File: src/rtl/controle_escrita_registradores.sv
`default_nettype none
// ============================================================================
// Module      : controle_escrita_registradores
// Description : Writeback sequencer for the register file. Latches a
//               writeback request (source + destination), drives the source
//               mux select, waits for multi-cycle sources (memory, input
//               device, HD), and issues one register-write pulse. Stalls the
//               control unit while busy and aborts HD accesses on timeout.
// Revision    : 1.0 - initial release
// ============================================================================
module controle_escrita_registradores #(
    parameter int LAT_MEM     = 2,
    parameter int TIMEOUT_HD  = 255,
    parameter int LARGURA_REG = 5
) (
    input  logic                   clock,
    input  logic                   reset,
    input  logic                   inicia,
    input  logic [2:0]             fonte,
    input  logic [LARGURA_REG-1:0] reg_destino,
    input  logic                   input_pronto,
    input  logic                   hd_pronto,
    output logic [2:0]             controle,
    output logic                   escreve_reg,
    output logic [LARGURA_REG-1:0] reg_escrita,
    output logic                   input_req,
    output logic                   hd_req,
    output logic                   ocupado,
    output logic                   erro_timeout
);

    // Source codes (shared encoding for fonte and controle)
    localparam logic [2:0] C_FONTE_ULA   = 3'b000;
    localparam logic [2:0] C_FONTE_MEM   = 3'b001;
    localparam logic [2:0] C_FONTE_HD    = 3'b010;
    localparam logic [2:0] C_FONTE_INPUT = 3'b011;
    localparam logic [2:0] C_FONTE_PC    = 3'b100;

    // One counter serves both the memory latency and the HD timeout
    localparam int C_MAX_CNT = (LAT_MEM > TIMEOUT_HD) ? LAT_MEM : TIMEOUT_HD;
    localparam int C_CNT_W   = (C_MAX_CNT > 1) ? $clog2(C_MAX_CNT) : 1;
    localparam logic [C_CNT_W-1:0] C_MEM_INI = C_CNT_W'(LAT_MEM - 1);
    localparam logic [C_CNT_W-1:0] C_HD_LIM  = C_CNT_W'(TIMEOUT_HD - 1);
    localparam logic [C_CNT_W-1:0] C_CNT_UM  = C_CNT_W'(1);

    typedef enum logic [2:0] {
        OCIOSO       = 3'd0,
        ESPERA_MEM   = 3'd1,
        ESPERA_INPUT = 3'd2,
        ESPERA_HD    = 3'd3,
        ESCREVE      = 3'd4
    } estado_t;

    estado_t                r_estado;
    logic [C_CNT_W-1:0]     r_cnt;
    logic [2:0]             r_controle;
    logic [LARGURA_REG-1:0] r_reg_escrita;
    logic                   r_escreve;
    logic                   r_input_req;
    logic                   r_hd_req;
    logic                   r_ocupado;
    logic                   r_erro;
    // ESCREVE spans two cycles: the pulse cycle, then the return to idle.
    // This flag marks that the pulse has already been issued.
    logic                   r_pulsado;
    logic [2:0]             w_fonte_norm;

    // Normalise unknown source codes to PC
    always_comb begin
        w_fonte_norm = C_FONTE_PC;
        case (fonte)
            C_FONTE_ULA, C_FONTE_MEM, C_FONTE_HD, C_FONTE_INPUT:
                w_fonte_norm = fonte;
            default:
                w_fonte_norm = C_FONTE_PC;
        endcase
    end

    // Writeback sequencing FSM with registered outputs
    always_ff @(posedge clock) begin
        if (reset) begin
            r_estado      <= OCIOSO;
            r_cnt         <= '0;
            r_controle    <= C_FONTE_ULA;
            r_reg_escrita <= '0;
            r_escreve     <= 1'b0;
            r_input_req   <= 1'b0;
            r_hd_req      <= 1'b0;
            r_ocupado     <= 1'b0;
            r_erro        <= 1'b0;
            r_pulsado     <= 1'b0;
        end else begin
            r_escreve <= 1'b0;
            r_erro    <= 1'b0;
            case (r_estado)
                OCIOSO: begin
                    if (inicia) begin
                        r_controle    <= w_fonte_norm;
                        r_reg_escrita <= reg_destino;
                        r_ocupado     <= 1'b1;
                        r_pulsado     <= 1'b0;
                        case (w_fonte_norm)
                            C_FONTE_MEM: begin
                                r_estado <= ESPERA_MEM;
                                r_cnt    <= C_MEM_INI;
                            end
                            C_FONTE_INPUT: begin
                                r_estado    <= ESPERA_INPUT;
                                r_input_req <= 1'b1;
                            end
                            C_FONTE_HD: begin
                                r_estado <= ESPERA_HD;
                                r_hd_req <= 1'b1;
                                r_cnt    <= '0;
                            end
                            default: begin
                                r_estado <= ESCREVE;
                            end
                        endcase
                    end
                end
                ESPERA_MEM: begin
                    if (r_cnt == '0) begin
                        r_estado <= ESCREVE;
                    end else begin
                        r_cnt <= r_cnt - C_CNT_UM;
                    end
                end
                ESPERA_INPUT: begin
                    if (input_pronto) begin
                        r_input_req <= 1'b0;
                        r_estado    <= ESCREVE;
                    end
                end
                ESPERA_HD: begin
                    // Data arriving on the limit cycle still counts as success
                    if (hd_pronto) begin
                        r_hd_req <= 1'b0;
                        r_estado <= ESCREVE;
                    end else if (r_cnt == C_HD_LIM) begin
                        r_hd_req  <= 1'b0;
                        r_erro    <= 1'b1;
                        r_ocupado <= 1'b0;
                        r_estado  <= OCIOSO;
                    end else begin
                        r_cnt <= r_cnt + C_CNT_UM;
                    end
                end
                ESCREVE: begin
                    if (!r_pulsado) begin
                        // r0 is hard-wired; suppress the write but keep timing
                        r_escreve <= (r_reg_escrita != '0);
                        r_pulsado <= 1'b1;
                    end else begin
                        r_ocupado <= 1'b0;
                        r_estado  <= OCIOSO;
                    end
                end
                default: begin
                    r_ocupado   <= 1'b0;
                    r_input_req <= 1'b0;
                    r_hd_req    <= 1'b0;
                    r_estado    <= OCIOSO;
                end
            endcase
        end
    end

    assign controle     = r_controle;
    assign escreve_reg  = r_escreve;
    assign reg_escrita  = r_reg_escrita;
    assign input_req    = r_input_req;
    assign hd_req       = r_hd_req;
    assign ocupado      = r_ocupado;
    assign erro_timeout = r_erro;

endmodule
`default_nettype wire
File: config.mk
export PLATFORM = ihp-sg13g2
export DESIGN_NAME = controle_escrita_registradores
export DESIGN_NICKNAME = d
export VERILOG_FILES = /design/src/rtl/controle_escrita_registradores.sv
export SDC_FILE = /design/constraint.sdc
export NUM_CORES = 1
export LEC_CHECK = 0
export BUFFER_PORTS_ARGS = -buffer_cell sg13g2_buf_1
export CAP_MARGIN = 20
export CORE_MARGIN = 35
export CORE_UTILIZATION = 62
export CTS_BUF_LIST = sg13g2_buf_4 sg13g2_buf_8 sg13g2_buf_16
export DETAILED_ROUTE_END_ITERATION = 16
export GPL_TIMING_DRIVEN = 0
export PLACE_DENSITY = 0.89
export SETUP_SLACK_MARGIN = 0.4
export SLEW_MARGIN = 10
export SYNTH_ARGS = -nofsm -noshare
export SYNTH_HDL_FRONTEND = slang
export SYNTH_SLANG_ARGS = --single-unit
export TNS_END_PERCENT = 100
File: constraint.sdc
create_clock -name clock -period 1.8 [get_ports clock]
set_input_delay 0 -clock clock [delete_from_list [all_inputs] [get_ports clock]]
set_output_delay 0 -clock clock [all_outputs]
set_load 0.02 [all_outputs]
File: ihp-sg13g2_excerpts/config.mk
# Excerpt of ihp-sg13g2/config.mk
# A value set with ?= is a default, which the design's own settings replace.
export DONT_USE_CELLS += \
sg13g2_lgcp_1 \
sg13g2_sighold \
sg13g2_slgcp_1 \
sg13g2_dfrbp_2
export MIN_ROUTING_LAYER    ?= Metal2
export MAX_ROUTING_LAYER    ?= Metal5
File: ihp-sg13g2_excerpts/tech.lef
# Excerpt of ihp-sg13g2/lef/sg13g2_tech.lef
LAYER Metal1
  TYPE ROUTING ;
  DIRECTION HORIZONTAL ;
  PITCH 0.42 ;
  WIDTH 0.16 ;
END Metal1
LAYER Metal2
  TYPE ROUTING ;
  DIRECTION VERTICAL ;
  PITCH 0.48 ;
  WIDTH 0.20 ;
END Metal2
LAYER Metal3
  TYPE ROUTING ;
  DIRECTION HORIZONTAL ;
  PITCH 0.42 ;
  WIDTH 0.20 ;
END Metal3
LAYER Metal4
  TYPE ROUTING ;
  DIRECTION VERTICAL ;
  PITCH 0.48 ;
  WIDTH 0.20 ;
END Metal4
LAYER Metal5
  TYPE ROUTING ;
  DIRECTION HORIZONTAL ;
  PITCH 0.42 ;
  WIDTH 0.20 ;
END Metal5
# Excerpt of ihp-sg13g2/lef/sg13g2_stdcell.lef
SITE CoreSite
  CLASS CORE ;
  SIZE 0.48 BY 3.78 ;
END CoreSite
File: ihp-sg13g2_excerpts/setRC.tcl
# Excerpt of ihp-sg13g2/setRC.tcl
# kohm/um and pF/um, for estimates until the routed wires are extracted.
set_layer_rc -layer Metal2 -resistance 2.53519E-03 -capacitance 1.69121E-04
set_layer_rc -layer Metal3 -resistance 1.54329E-03 -capacitance 1.82832E-04
set_layer_rc -layer Metal4 -resistance 6.31424E-04 -capacitance 1.66454E-04
set_layer_rc -layer Metal5 -resistance 6.84051E-04 -capacitance 8.57431E-05
set_wire_rc -signal -resistance 2.07259E-03 -capacitance 1.73072E-04
set_wire_rc -clock -resistance 2.48603E-03 -capacitance 1.44812E-04
File: ihp-sg13g2_excerpts/cells.lib
/* Parts of the Liberty data used for synthesis and timing (excerpt, values as in the source). It
   holds, for a selection of cell families, the type with the most total area after synthesis of the
   first run. Some cells of the worst setup path after synthesis of the first run are included. Some
   of that path's arcs have their delay table, with only the index points near the path's slews and
   loads. Where several tables fit an arc's edges, the slowest sets its delay; tables that set no
   delay on this path are left out. Other cells, attributes and tables are omitted. */
/* ihp-sg13g2/lib/sg13g2_stdcell_typ_1p20V_25C.lib */
library (sg13g2_stdcell_typ_1p20V_25C) {
  delay_model : table_lookup;
  capacitive_load_unit (1,pf);
  leakage_power_unit : "1pW";
  time_unit : "1ns";
  voltage_unit : "1V";
  nom_temperature : 25;
  nom_voltage : 1.2;
  operating_conditions (sg13g2_stdcell_typ_1p20V_25C) {
    process : 1;
    temperature : 25;
    voltage : 1.2;
  }
  lu_table_template (TIMING_DELAY_7x7ds1) {
    variable_1 : input_net_transition;
    variable_2 : total_output_net_capacitance;
  }
  cell (sg13g2_a21oi_1) {
    area : 9.072;
    cell_leakage_power : 114.477;
    pin (Y) {
      direction : "output";
      function : "!((A1*A2)+B1)";
      timing () {
        related_pin : "A1";
        timing_sense : negative_unate;
        timing_type : combinational;
        cell_rise (TIMING_DELAY_7x7ds1) {
          index_1 ("0.0186, 0.0966");
          index_2 ("0.001, 0.0234");
          values ( \
            "0.0469102, 0.178703", \
            "0.0726478, 0.211162" \
          );
        }
      }
    }
    pin (A1) {
      direction : "input";
      capacitance : 0.00301392;
    }
    pin (A2) {
      direction : "input";
      capacitance : 0.00304949;
    }
    pin (B1) {
      direction : "input";
      capacitance : 0.00287829;
    }
  }
  cell (sg13g2_a22oi_1) {
    area : 10.8486;
    pin (Y) {
      direction : "output";
      function : "!((A1*A2)+(B1*B2))";
      timing () {
        related_pin : "B2";
        timing_sense : negative_unate;
        timing_type : combinational;
        when : "(A1 * !A2)";
        cell_rise (TIMING_DELAY_7x7ds1) {
          index_1 ("0.0966, 0.174");
          index_2 ("0.001, 0.0234");
          values ( \
            "0.0767183, 0.216653", \
            "0.0944001, 0.250369" \
          );
        }
      }
    }
    pin (A1) {
      direction : "input";
      capacitance : 0.00310361;
    }
    pin (A2) {
      direction : "input";
      capacitance : 0.00309569;
    }
    pin (B1) {
      direction : "input";
      capacitance : 0.00303787;
    }
    pin (B2) {
      direction : "input";
      capacitance : 0.00301539;
    }
  }
  cell (sg13g2_buf_8) {
    area : 23.5872;
    pin (X) {
      direction : "output";
      function : "A";
      timing () {
        related_pin : "A";
        timing_sense : positive_unate;
        timing_type : combinational;
        cell_rise (TIMING_DELAY_7x7ds1) {
          index_1 ("0.0186, 0.0966");
          index_2 ("0.001, 0.1872, 0.312");
          values ( \
            "0.0558704, 0.128711, 0.172578", \
            "0.0936785, 0.167695, 0.211413" \
          );
        }
      }
    }
    pin (A) {
      direction : "input";
      capacitance : 0.00856578;
    }
  }
  cell (sg13g2_dfrbpq_1) {
    area : 48.9888;
    cell_leakage_power : 510.516;
    pin (Q) {
      direction : "output";
      function : "IQ";
      timing () {
        related_pin : "CLK";
        timing_sense : non_unate;
        timing_type : rising_edge;
        cell_rise (TIMING_DELAY_7x7ds1) {
          index_1 ("0.0186, 0.0966, 0.174");
          index_2 ("0.001, 0.0234, 0.039");
          values ( \
            "0.156312, 0.221556, 0.264872", \
            "0.193883, 0.259702, 0.303134", \
            "0.219552, 0.28525, 0.328671" \
          );
        }
      }
    }
    pin (CLK) {
      direction : "input";
      capacitance : 0.00276968;
    }
    pin (D) {
      direction : "input";
      capacitance : 0.00141962;
    }
    pin (RESET_B) {
      direction : "input";
      capacitance : 0.00508666;
    }
    ff (IQ,IQN) {
      clear : "RESET_B'";
      clocked_on : "CLK";
      next_state : "D";
    }
  }
  cell (sg13g2_nand2_1) {
    area : 7.2576;
    cell_leakage_power : 81.2456;
    pin (Y) {
      direction : "output";
      function : "!(A*B)";
    }
    pin (A) {
      direction : "input";
      capacitance : 0.00288593;
    }
    pin (B) {
      direction : "input";
      capacitance : 0.00297812;
    }
  }
  cell (sg13g2_nand4_1) {
    area : 10.8864;
    pin (Y) {
      direction : "output";
      function : "!(A*B*C*D)";
      timing () {
        related_pin : "B";
        timing_sense : negative_unate;
        timing_type : combinational;
        cell_fall (TIMING_DELAY_7x7ds1) {
          index_1 ("0.0186, 0.0966");
          index_2 ("0.001, 0.0234");
          values ( \
            "0.0712232, 0.249198", \
            "0.0971045, 0.281225" \
          );
        }
      }
    }
    pin (A) {
      direction : "input";
      capacitance : 0.00287103;
    }
    pin (B) {
      direction : "input";
      capacitance : 0.00301034;
    }
    pin (C) {
      direction : "input";
      capacitance : 0.00302907;
    }
    pin (D) {
      direction : "input";
      capacitance : 0.00299934;
    }
  }
  cell (sg13g2_nor4_2) {
    area : 21.7728;
    pin (Y) {
      direction : "output";
      function : "!(A+B+C+D)";
      timing () {
        related_pin : "C";
        timing_sense : negative_unate;
        timing_type : combinational;
        cell_rise (TIMING_DELAY_7x7ds1) {
          index_1 ("0.0966, 0.174");
          index_2 ("0.001, 0.0468");
          values ( \
            "0.115165, 0.392629", \
            "0.13108, 0.416917" \
          );
        }
      }
    }
    pin (A) {
      direction : "input";
      capacitance : 0.00575888;
    }
    pin (B) {
      direction : "input";
      capacitance : 0.00571716;
    }
    pin (C) {
      direction : "input";
      capacitance : 0.00567206;
    }
    pin (D) {
      direction : "input";
      capacitance : 0.00553397;
    }
  }
  cell (sg13g2_o21ai_1) {
    area : 9.072;
    cell_leakage_power : 126.64;
    pin (Y) {
      direction : "output";
      function : "!((A1+A2)*B1)";
      timing () {
        related_pin : "A2";
        timing_sense : negative_unate;
        timing_type : combinational;
        cell_fall (TIMING_DELAY_7x7ds1) {
          index_1 ("0.0966, 0.174, 0.3294");
          index_2 ("0.001, 0.0234, 0.039");
          values ( \
            "0.0625656, 0.168741, 0.233757", \
            "0.0752713, 0.197652, 0.26575", \
            "0.0903018, 0.244209, 0.320506" \
          );
        }
      }
    }
    pin (A1) {
      direction : "input";
      capacitance : 0.00337155;
    }
    pin (A2) {
      direction : "input";
      capacitance : 0.0033406;
    }
    pin (B1) {
      direction : "input";
      capacitance : 0.00320963;
    }
  }
}
# ---- Use of the excerpt's cells after synthesis of the first run
# lib_cell count total_area_um2
set synth_cell_usage {}
lappend synth_cell_usage {dfrbpq_1 25 1224.7}
lappend synth_cell_usage {a21oi_1 24 217.7}
lappend synth_cell_usage {nand2_1 22 159.7}
lappend synth_cell_usage {o21ai_1 16 145.2}
lappend synth_cell_usage {buf_8 4 94.3}
lappend synth_cell_usage {nand4_1 6 65.3}
lappend synth_cell_usage {a22oi_1 3 32.5}
lappend synth_cell_usage {nor4_2 1 21.8}
lappend synth_cell_usage {{types not in the excerpt (28)} 94 945.3}
lappend synth_cell_usage {{all cells} 195 2906.6}

# ---- Worst setup path after synthesis of the first run, arc by arc
# OpenSTA, ideal clock, no wires.
dict set report synth_launch {
  kind {reg2reg}
  launch_clock_arrival_ns 0.0000
}
# lib_cell arc edges input_transition_ns fanout output_load_pF arc_delay_ns
set synth_arcs {}
lappend synth_arcs {dfrbpq_1 {CLK to Q} {rise to rise} 0.0000 1 0.0087 0.1698}
lappend synth_arcs {buf_8 {A to X} {rise to rise} 0.0467 9 0.0268 0.0797}
lappend synth_arcs {nand4_1 {B to Y} {rise to fall} 0.0280 2 0.0087 0.1359}
lappend synth_arcs {nor4_2 {C to Y} {fall to rise} 0.1373 4 0.0124 0.1935}
lappend synth_arcs {o21ai_1 {A2 to Y} {rise to fall} 0.1731 6 0.0176 0.1654}
lappend synth_arcs {a22oi_1 {B2 to Y} {fall to rise} 0.1250 4 0.0112 0.1497}
lappend synth_arcs {nand3_1 {C to Y} {rise to fall} 0.1362 2 0.0061 0.1247}
lappend synth_arcs {a21oi_1 {A1 to Y} {fall to rise} 0.0911 1 0.0014 0.0734}
dict set report synth_capture {
  t_arrival_ns 1.0920
  required_ns 1.6738
  path_slack_ns 0.5818
}

==> results of run 1 <==
worst reg2reg max path, delay by kind of cell (launching register included):
family	cells	stage delay, ns
and+or+nand+nor	3	0.31
AOI/OAI and AO/OA	2	0.11
buffers and inverters	10	0.72
DFF	1	0.19
power groups by stage:
stage	combinational, W	sequential (W)	clock (W)
2_1_floorplan	0.000681	0.00102	0
3_3_place_gp	0.000871	0.00101	0
3_5_place_dp	0.000916	0.00101	0
4_1_cts	0.000991	0.000996	0.000233
5_1_grt	0.00113	0.00101	0.000252
6_report	0.00104	0.000998	0.000227
cell usage after synthesis (3+ instances only):
cell type	instances
a221oi_1	4
a22oi_1	3
nor3_1	7
nor2_1	14
nand4_1	6
nor2b_1	3
nand3_1	11
nand3b_1	5
buf_8	4
buf_1	3
dfrbpq_1	25
nor4_1	4
nand2_1	22
mux2_1	4
o21ai_1	16
inv_1	12
and2_1	3
a21oi_1	24
nand2b_1	5
cell families after synthesis:
logic type	count (synthesis)
simple gates	90
compound gates	48
flops	25
buf+inv	23
mux	5
xor+xnor	3
other cells	1
final cells by class:
type | instances | share of cell area
clock inverter | 3 | 0.00438
tie | 25 | 0.0487
multi-input combinational | 146 | 0.391
buffer | 11 | 0.0453
sequential | 25 | 0.329
clock buffer | 5 | 0.0195
inverter | 12 | 0.0175
timing repair buffer | 60 | 0.145
per-layer routing:
metal   GRT usage  wire [µm]  vias up
Metal1          -          -      867
Metal2      0.107       3140      721
Metal3     0.0739       2860       57
Metal4   0.000914        331        2
Metal5          0         16        -
through the flow:
| step | util | hold WS [ns] |
|---|---|---|
| floorplan | - | 0.0607 |
| global placement | 0.743 | 0.165 |
| detailed placement | 0.760 | 0.172 |
| CTS | 0.842 | 0.0203 |
| global route | 0.850 | 0.0228 |
| finish | 0.850 | 0.0240 |
timing repair:
action | in CTS | in global routing
hold endpoints to repair | 6 | 0
pin swaps | 5 | 4
setup endpoints to repair | 15 | 12
resized for setup | 9 | 2
setup buffers | 16 | 4
hold buffers | 6 | 0
path summary, 6_finish.rpt:
path                                  start     endpoint  slack, ns  cells after the start
worst min-delay path               fonte[2]  controle[2]       0.02                      3
worst max-delay path               r_cnt[4]     r_cnt[7]       0.33                     15
worst max register to register     r_cnt[4]     r_cnt[7]       0.33                     15
worst min register to register  controle[0]  controle[0]       0.31                      2
==> flow_summary_export.csv, run 1 <==
group,metric,value,unit
place,placed_cells,253,
sta,setup_viol,0,
die,fp.dieH,138,µm
finish,drive_above_1_share,0.0871,
global_route,gr-total-overflow,0,
die,io_pins,26,
clock_network,cts_tree,"built",
sta,finalHoldViolCount,0,
routing,drc_errors,0,
critical_path,startpoint_type,"flop",
finish,final_cell_mix,"53 x buf_1, 25 x dfrbpq_1, 25 x tiehi",
die,tap_cells,0,
sta,grt_setup_unrepaired,"yes",
clock_network,clkTransAtPathRegs,0.05,ns
synth,yosys.area_share.simple,0.288,
power,pwr-share-clk,0.100,
routing,via_count,1647,
hold_path,min_path_type,"in2reg",
finish,diodes,0,
die,dieArea,19200,µm²
synth,synth_compound_area_frac,0.160,
global_route,grt_pass1_vias,1639,
finish,layout_commonest_cell,"buf_1",
synth,synth-xor-area-share,0.0150,
die,start_util,0.664,
finish,max_flop_register,"r_cnt",
routing,drtAntennaViolNets,0,
finish,largest_reg_flops,8,
place,dpl_cell_area,3330,µm²
global_route,grt_max_degree,9,
die,die_x,138,µm
synth,yosys-top-cells-area,"dfrbpq_1 42%, a21oi_1 7.5%, nand2_1 5.5%, o21ai_1 5.0%, nor2_1 3.5%",
routing,first_pass_iters,4,
critical_path,path_delay_family,"buffers and inverters",
sta,worst_slew_pin_slew,0.301,ns
critical_path,cp.arrival,1.54,ns
synth,yosysTopAreaCell,"dfrbpq_1",
die,core-area,4380,µm²
sta,period_needed,1.47,ns
critical_path,crit_chain,"buf_8, buf_16, nand4_1, buf_1, buf_1, buf_1, buf_1, buf_1, buf_1, buf_1, buf_1, nor2_2, a21oi_2, or3_1, o21ai_1",
routing,wl_per_cell,22.1,µm
sta,slew_violations,0,
finish,fillers,168,
synth,synth_top_area_share,0.421,
synth,yosysSeqAreaShare,0.421,
finish,finish.instance_area,3720,µm²
critical_path,critPathMaxStageDelay,0.19,ns
routing,viasPerCell,5.74,
clock_network,cts_max_level,2,
synth,synth_comb_area_leader,"simple AND/OR/NAND/NOR gates",
critical_path,critPathBufInv,10,
die,rows,17,
clock_network,clockBufferDepth,2,
synth,ys_seq_elements,25,
synth,syn_area,2910,µm²
place,post-place-ws,0.123,ns
clock_network,cts.sinks,25,
power,p_int,0.00151,W
critical_path,crit_fanout,3,
finish,syn_to_final_growth,28.2,%
power,vdd.ir_drop.worst,5.81,mV
power,power_switching,0.000757,W
sta,period_share,0.815,
synth,muxShareOfSynthArea,0.0318,
synth,synth_top_flop_cell,"dfrbpq_1",
routing,routed_wl,6350,µm
job,drv_cap,0,
power,total_power,0.00227,W
place,port_buffers,24,
power,power_frac_comb,0.459,
finish,regArea,1220,µm²
finish,nNetsFinal,299,
synth,synth_cells,195,
sta,fin_ws,0.334,ns
routing,drtIter0Drc,123,
critical_path,cp-end-kind,"flop",
power,powerDensity,608,nW/µm²
sta,max_slew_margin,0.880,
sta,drv_fanout,0,
sta,fmax,682,MHz
power,swShare,0.334,
global_route,grt_pass1_wl,10100,µm
critical_path,cpMostUsedCell,"buf_1",
place,gp_congestion,0.526,
critical_path,crit_slowest_cell,"dfrbpq_1",
sta,setup_tns,0,ns
global_route,antenna_found_initial,0,
clock_network,cts_root_buf,"buf_4",
finish,multi_input_area,1460,µm²
power,pwr-share-seq,0.441,
power,leakagePower,65.2,nW
clock_network,cts_buffers,5,
place,hpwl,4670,µm
synth,ys_warn_count,1,
clock_network,insertion_delay,0.20,ns
synth,ys_types,36,
sta,finClkSkew,0.00398,ns
synth,synth_area_per_cell,14.9,µm²
critical_path,cp.required,1.87,ns
global_route,grtUsageTotal,0.0447,
critical_path,crit_type,"reg2reg",
finish,final_cells,287,
status,status,"finished clean",
(Power assumes the default switching activity.)
==> inputs of run 2 (changes only) <==
--- a/config.mk
+++ b/config.mk
@@ -8,11 +8,11 @@
 export BUFFER_PORTS_ARGS = -buffer_cell sg13g2_buf_1
 export CAP_MARGIN = 20
 export CORE_MARGIN = 35
-export CORE_UTILIZATION = 62
+export CORE_UTILIZATION = 52
 export CTS_BUF_LIST = sg13g2_buf_4 sg13g2_buf_8 sg13g2_buf_16
 export DETAILED_ROUTE_END_ITERATION = 16
 export GPL_TIMING_DRIVEN = 0
-export PLACE_DENSITY = 0.89
+export PLACE_DENSITY = 0.8
 export SETUP_SLACK_MARGIN = 0.4
 export SLEW_MARGIN = 10
 export SYNTH_ARGS = -nofsm -noshare
==> constraint.sdc (replaced) <==
create_clock -name clock -period 1.2 [get_ports clock]
set_input_delay 0 -clock clock [delete_from_list [all_inputs] [get_ports clock]]
set_output_delay 0 -clock clock [all_outputs]
set_load 0.02 [all_outputs]
==> run 2 against run 1 <==
The flow now finishes with violations (negative setup slack). Maximum frequency down 9.3%. Die area rose by 9.3%. Sequential share of layout area shrank 4.6 points. Critical path depth is 1 lower. Sequential power up 51%. Flip-flop and latch count did not move. Via count rose by 22%. Register-to-register slack worse by 0.75 ns. Clock power grew 55%. Critical path type unchanged. Largest cell class unchanged.
==> flow_summary_export.csv, run 2 (same netlist as run 1, synthesis figures left out) <==
group,metric,value,unit
finish,drive_above_1_share,0.238,
finish,syn_to_final_growth,49.3,%
finish,nNetsFinal,331,
status,status,"finished, violations left",
critical_path,cp-end-kind,"flop",
die,start_util,0.544,
critical_path,critPathMaxStageDelay,0.23,ns
clock_network,cts_buffers,5,
critical_path,ff2ff_path_depth,14,
die,dieArea,21000,µm²
critical_path,crit_slowest_cell,"nor4_2",
sta,setup_tns,-4.99,ns
critical_path,reg2reg_slack,-0.42,ns
die,core-area,5340,µm²
global_route,grt_busiest_layer,"Metal2",
power,powerDensity,938,nW/µm²
routing,routed_wl,8690,µm
die,tap_cells,0,
clock_network,cts_tree,"built",
critical_path,crit_type,"reg2reg",
global_route,grt_pass1_wl,12400,µm
clock_network,clockBufferDepth,2,
global_route,gr-total-overflow,0,
sta,grt_setup_unrepaired,"yes",
finish,largest_reg_flops,8,
die,die_x,145,µm
routing,drtIter0Drc,189,
place,port_buffers,24,
sta,period_share,1.35,
power,swShare,0.355,
global_route,grt.metal2_usage,0.129,
power,pwr-share-clk,0.086,
global_route,grtUsagemetal3,0.0719,
sta,fmax,619,MHz
sta,fin_ws,-0.416,ns
clock_network,insertion_delay,0.20,ns
critical_path,cp.required,1.28,ns
place,hpwl,4810,µm
power,vdd.ir_drop.worst,12.0,mV
die,io_pins,26,
routing,viasPerCell,6.32,
finish,final_cell_mix,"62 x buf_1, 25 x tiehi, 23 x dfrbpq_1",
sta,finalHoldViolCount,0,
global_route,use_metal4,0.00643,
hold_path,hold_end,"controle[2]",
sta,max_slew_margin,0.894,
power,power_frac_comb,0.542,
status,violations,"negative setup slack",
hold_path,min_from,"fonte[2]",
global_route,grtUsageTotal,0.0502,
finish,max_flop_register,"r_cnt",
power,power_switching,0.00145,W
critical_path,startpoint_type,"flop",
sta,finClkSkew,0.00353,ns
routing,drtAntennaViolNets,0,
sta,hold_ws,0.0329,ns
critical_path,crit_chain,"buf_8, buf_16, nand4_1, nor4_2, buf_1, buf_1, buf_1, buf_1, buf_2, buf_8, buf_16, a21oi_2, o21ai_1, a21oi_1",
critical_path,reg2reg_from,"r_cnt[4]",
sta,drv_fanout,0,
place,post-place-ws,-0.495,ns
clock_network,clkTransAtPathRegs,0.05,ns
sta,slew_violations,0,
routing,first_pass_iters,4,
finish,diodes,0,
clock_network,cts_max_level,2,
critical_path,worst_r2r_endpoint,"ocupado",
hold_path,min_path_type,"in2reg",
job,drv_cap,0,
critical_path,crit_fanout,3,
die,rows,19,
power,pwr-share-seq,0.372,
routing,drc_errors,0,
finish,layout_commonest_cell,"buf_1",
sta,setup_viol,15,
power,leakagePower,105,nW
power,p_int,0.00262,W
global_route,antenna_found_initial,0,
place,gp_congestion,0.513,
sta,period_needed,1.62,ns
global_route,grt_max_degree,9,
clock_network,cts.sinks,25,
routing,via_count,2015,
hold_path,hold_depth,3,
global_route,grt_pass1_vias,1932,
critical_path,cpMostUsedCell,"buf_1",
die,fp.dieH,145,µm
routing,wl_per_cell,27.2,µm
clock_network,cts_root_buf,"buf_4",
sta,worst_slew_pin_slew,0.266,ns
critical_path,cp.arrival,1.70,ns
run 2: area by class of cell:
cell class              count  area [µm²]
inverters                  12        79.8
repair buffers             92        1010
tie cells                  25         181
fillers                   181        1010
plain buffers              11         185
clock buffers               5        72.6
multi-input cells         146        1560
clock inverters             3        16.3
flip-flops and latches     25        1230
run 2: worst max-delay path by stage:
| stage | start | to | depth (start not counted) |
|---|---|---|---|
| after floorplan | r_cnt[4] | controle[1] | 7 |
| after global placement | r_cnt[4] | controle[1] | 7 |
| after detailed placement | r_cnt[4] | controle[1] | 8 |
| after CTS | r_cnt[4] | ocupado | 14 |
| after global routing | r_cnt[4] | ocupado | 14 |
| final | r_cnt[4] | ocupado | 14 |
run 2: through the flow:
| step | utilization | instance area (µm²) | cells | power (W) |
|---|---|---|---|---|
| 6_report | 0.812 | 4340 | 319 | 0.00407 |
| 5_1_grt | 0.812 | 4340 | 319 | 0.00425 |
| 4_1_cts | 0.784 | 4190 | 314 | 0.00382 |
| 3_5_place_dp | 0.632 | 3370 | 253 | 0.00294 |
| 3_3_place_gp | 0.618 | 3300 | 243 | 0.00288 |
| 2_1_floorplan | - | 3130 | 219 | 0.00260 |
run 2: timing repair:
item,4_1_cts,5_1_grt
gates resized for setup,45,20
setup buffers,47,5
endpoints found under the setup margin,25,25
pin swaps,15,11
hold endpoints to repair,6,0
hold buffers,6,0
run 2: power groups by stage:
stage	clock network [W]	registers [W]	logic (W)
3_3_place_gp	0	0.00151	0.00137
6_report	0.000351	0.00151	0.00221
2_1_floorplan	0	0.00153	0.00107
5_1_grt	0.000386	0.00153	0.00233
4_1_cts	0.000355	0.00150	0.00197
3_5_place_dp	0	0.00151	0.00143
run 2: critical path: cells and delay by family, from the launching register on:
kind                   cells  cell delay, ns
buffers and inverters      9            0.71
DFF                        1            0.19
AOI/OAI and AO/OA          3            0.24
and+or+nand+nor            2            0.37
run 2: per-layer routing:
| layer | up-vias | routed length, µm |
|---|---|---|
| Metal5 | - | 32 |
| Metal3 | 181 | 3350 |
| Metal4 | 6 | 1160 |
| Metal2 | 891 | 4150 |
| Metal1 | 937 | - |
==> inputs of run 3 (changes only) <==
--- a/config.mk
+++ b/config.mk
@@ -13,6 +13,7 @@
 export DETAILED_ROUTE_END_ITERATION = 16
 export GPL_TIMING_DRIVEN = 0
 export PLACE_DENSITY = 0.8
+export REMOVE_ABC_BUFFERS = 1
 export SETUP_SLACK_MARGIN = 0.4
 export SLEW_MARGIN = 10
 export SYNTH_ARGS = -nofsm -noshare
==> run 3 against run 2 <==
Register-to-register slack better by 0.16 ns. Clock power about the same. The flow still finishes with violations (negative setup slack). Count of clock-buffer cells in the layout is the same. Sequential power about the same.
==> flow_summary_export.csv, run 3 (same netlist as run 1, synthesis figures left out) <==
group,metric,value,unit
status,status,"finished, violations left",
status,violations,"negative setup slack",
finish,multi_input_area,1590,µm²
power,total_power,0.00395,W
sta,finClkSkew,0.00713,ns
clock_network,cts_buffers,5,
finish,diodes,0,
power,vdd.ir_drop.worst,6.56,mV
global_route,gr-total-overflow,0,
clock_network,clockBufferDepth,2,
routing,routed_wl,7680,µm
routing,viasPerCell,6.23,
power,powerDensity,978,nW/µm²
global_route,grt_busiest_layer,"Metal2",
sta,hold_ws,0.0133,ns
critical_path,ff2ff_path_depth,7,
die,fp.dieH,145,µm
critical_path,startpoint_type,"flop",
power,leakagePower,113,nW
die,tap_cells,0,
finish,max_flop_register,"r_cnt",
routing,via_count,1889,
die,start_util,0.544,
routing,wl_per_cell,25.3,µm
clock_network,cts.sinks,25,
routing,drt-metal2-wl,3790,µm
job,drv_cap,0,
finish,nNetsFinal,315,
place,port_buffers,25,
critical_path,cp.arrival,1.53,ns
sta,finalHoldViolCount,0,
sta,worst_slew_pin_slew,0.342,ns
sta,drv_fanout,0,
finish,finish.instance_area,4040,µm²
critical_path,critPathMaxStageDelay,0.23,ns
sta,period_share,1.22,
critical_path,cp-end-kind,"flop",
global_route,grt.metal2_usage,0.113,
die,io_pins,26,
sta,grt_setup_unrepaired,"yes",
routing,drc_errors,0,
sta,setup_viol,13,
finish,largest_reg_flops,8,
critical_path,cp.required,1.27,ns
place,dpl_cell_area,3200,µm²
finish,final_cell_mix,"61 x buf_1, 25 x tiehi, 18 x dfrbpq_1",
critical_path,crit_chain,"nand4_1, nor4_2, o21ai_1, a22oi_1, buf_2, nand2_1, a21oi_1",
sta,slew_violations,0,
clock_network,clkTransAtPathRegs,0.05,ns
global_route,grtUsageTotal,0.0431,
finish,fillers,219,
routing,wl_metal4,944,µm
global_route,grt_max_degree,9,
routing,first_pass_iters,4,
clock_network,cts_tree,"built",
hold_path,hold_depth,3,
finish,layout_commonest_cell,"buf_1",
routing,wl_metal3,2930,µm
global_route,grtUsagemetal3,0.0633,
sta,fin_ws,-0.260,ns
place,gp_congestion,0.495,
clock_network,insertion_delay,0.20,ns
clock_network,cts_root_buf,"buf_4",
finish,syn_to_final_growth,39.0,%
die,dieArea,21000,µm²
place,hpwl,4540,µm
hold_path,min_from,"fonte[2]",
routing,drtIter0Drc,139,
hold_path,min_path_type,"in2reg",
global_route,grt_pass1_vias,1767,
critical_path,reg2reg_slack,-0.26,ns
die,rows,19,
critical_path,reg2reg_from,"r_cnt[6]",
finish,drive_above_1_share,0.241,
global_route,grt_pass1_wl,10500,µm
die,core-area,5340,µm²
sta,fmax,685,MHz
finish,regArea,1240,µm²
sta,period_needed,1.46,ns
sta,max_slew_margin,0.864,
clock_network,cts_max_level,2,
global_route,antenna_found_initial,0,
hold_path,hold_end,"controle[2]",
routing,drtAntennaViolNets,0,
critical_path,crit_slowest_cell,"nand4_1",
global_route,use_metal4,0.00208,
critical_path,worst_r2r_endpoint,"r_estado[2]",
die,die_x,145,µm
critical_path,crit_fanout,3,
critical_path,crit_type,"reg2reg",
-- run 3: cell types whose count changed in the layout (fill, tap and decap cells not counted), moves of 2 or more --
cell,before,now
a21oi_1,17,13
a21oi_2,7,11
buf_16,4,1
buf_2,15,9
buf_8,11,6
dfrbpq_1,23,18
dfrbpq_2,2,7
inv_1,13,11
inv_2,1,3
nand2_1,8,10
nand2_2,15,13
-- run 3: area by class of cell --
type	count	area share
multi-input cells	146	0.393
flip-flops and latches	25	0.306
repair buffers	87	0.215
tie cells	25	0.0449
inverters	12	0.0189
clock buffers	5	0.0180
clock inverters	3	0.00404
-- run 3: power breakdown --
group | internal [W] | total, W | switching, W
combinational | 0.000977 | 0.00209 | 0.00111
clock | 0.000162 | 0.000353 | 0.000191
sequential | 0.00140 | 0.00151 | 0.000108
-- run 3: critical path, delay by kind of cell (launching register included) --
family,cells,cell delay [ns]
flops,1,0.20
compound gates,3,0.43
buf+inv,1,0.14
simple gates,3,0.54
-- run 3: how the worst max path moves through the flow --
stage                 from          end  slack, ns  depth (start not counted)
6_report          r_cnt[6]  r_estado[2]      -0.26                          7
5_1_grt           r_cnt[6]  r_estado[2]      -0.32                          7
4_1_cts           r_cnt[6]     r_cnt[3]      -0.05                          8
3_5_place_dp   r_estado[2]     r_cnt[0]      -0.45                          9
3_3_place_gp   r_estado[1]     r_cnt[0]      -0.54                          6
2_1_floorplan  r_estado[1]     r_cnt[0]      -0.19                          6
-- run 3: timing repair --
action                                  in CTS  in global routing
setup buffers                               26                 16
pin swaps                                   26                 14
hold buffers                                 6                  0
endpoints found under the setup margin      25                 25
hold endpoints to repair                     6                  0
gates resized for setup                     53                 23
-- run 3: routing by layer --
layer,share of wire,vias to the layer above
Metal5,0.0016,-
Metal4,0.12,4
Metal3,0.38,154
Metal2,0.49,837
Metal1,-,894
-- run 3: through the flow --
stage,util,setup TNS [ns],worst slack [ns],cells
2_1_floorplan,-,-0.943,-0.190,208
3_3_place_gp,0.579,-4.87,-0.538,233
3_5_place_dp,0.598,-3.70,-0.448,247
4_1_cts,0.717,-0.302,-0.0541,287
5_1_grt,0.756,-3.04,-0.324,303
6_report,0.756,-2.03,-0.260,303
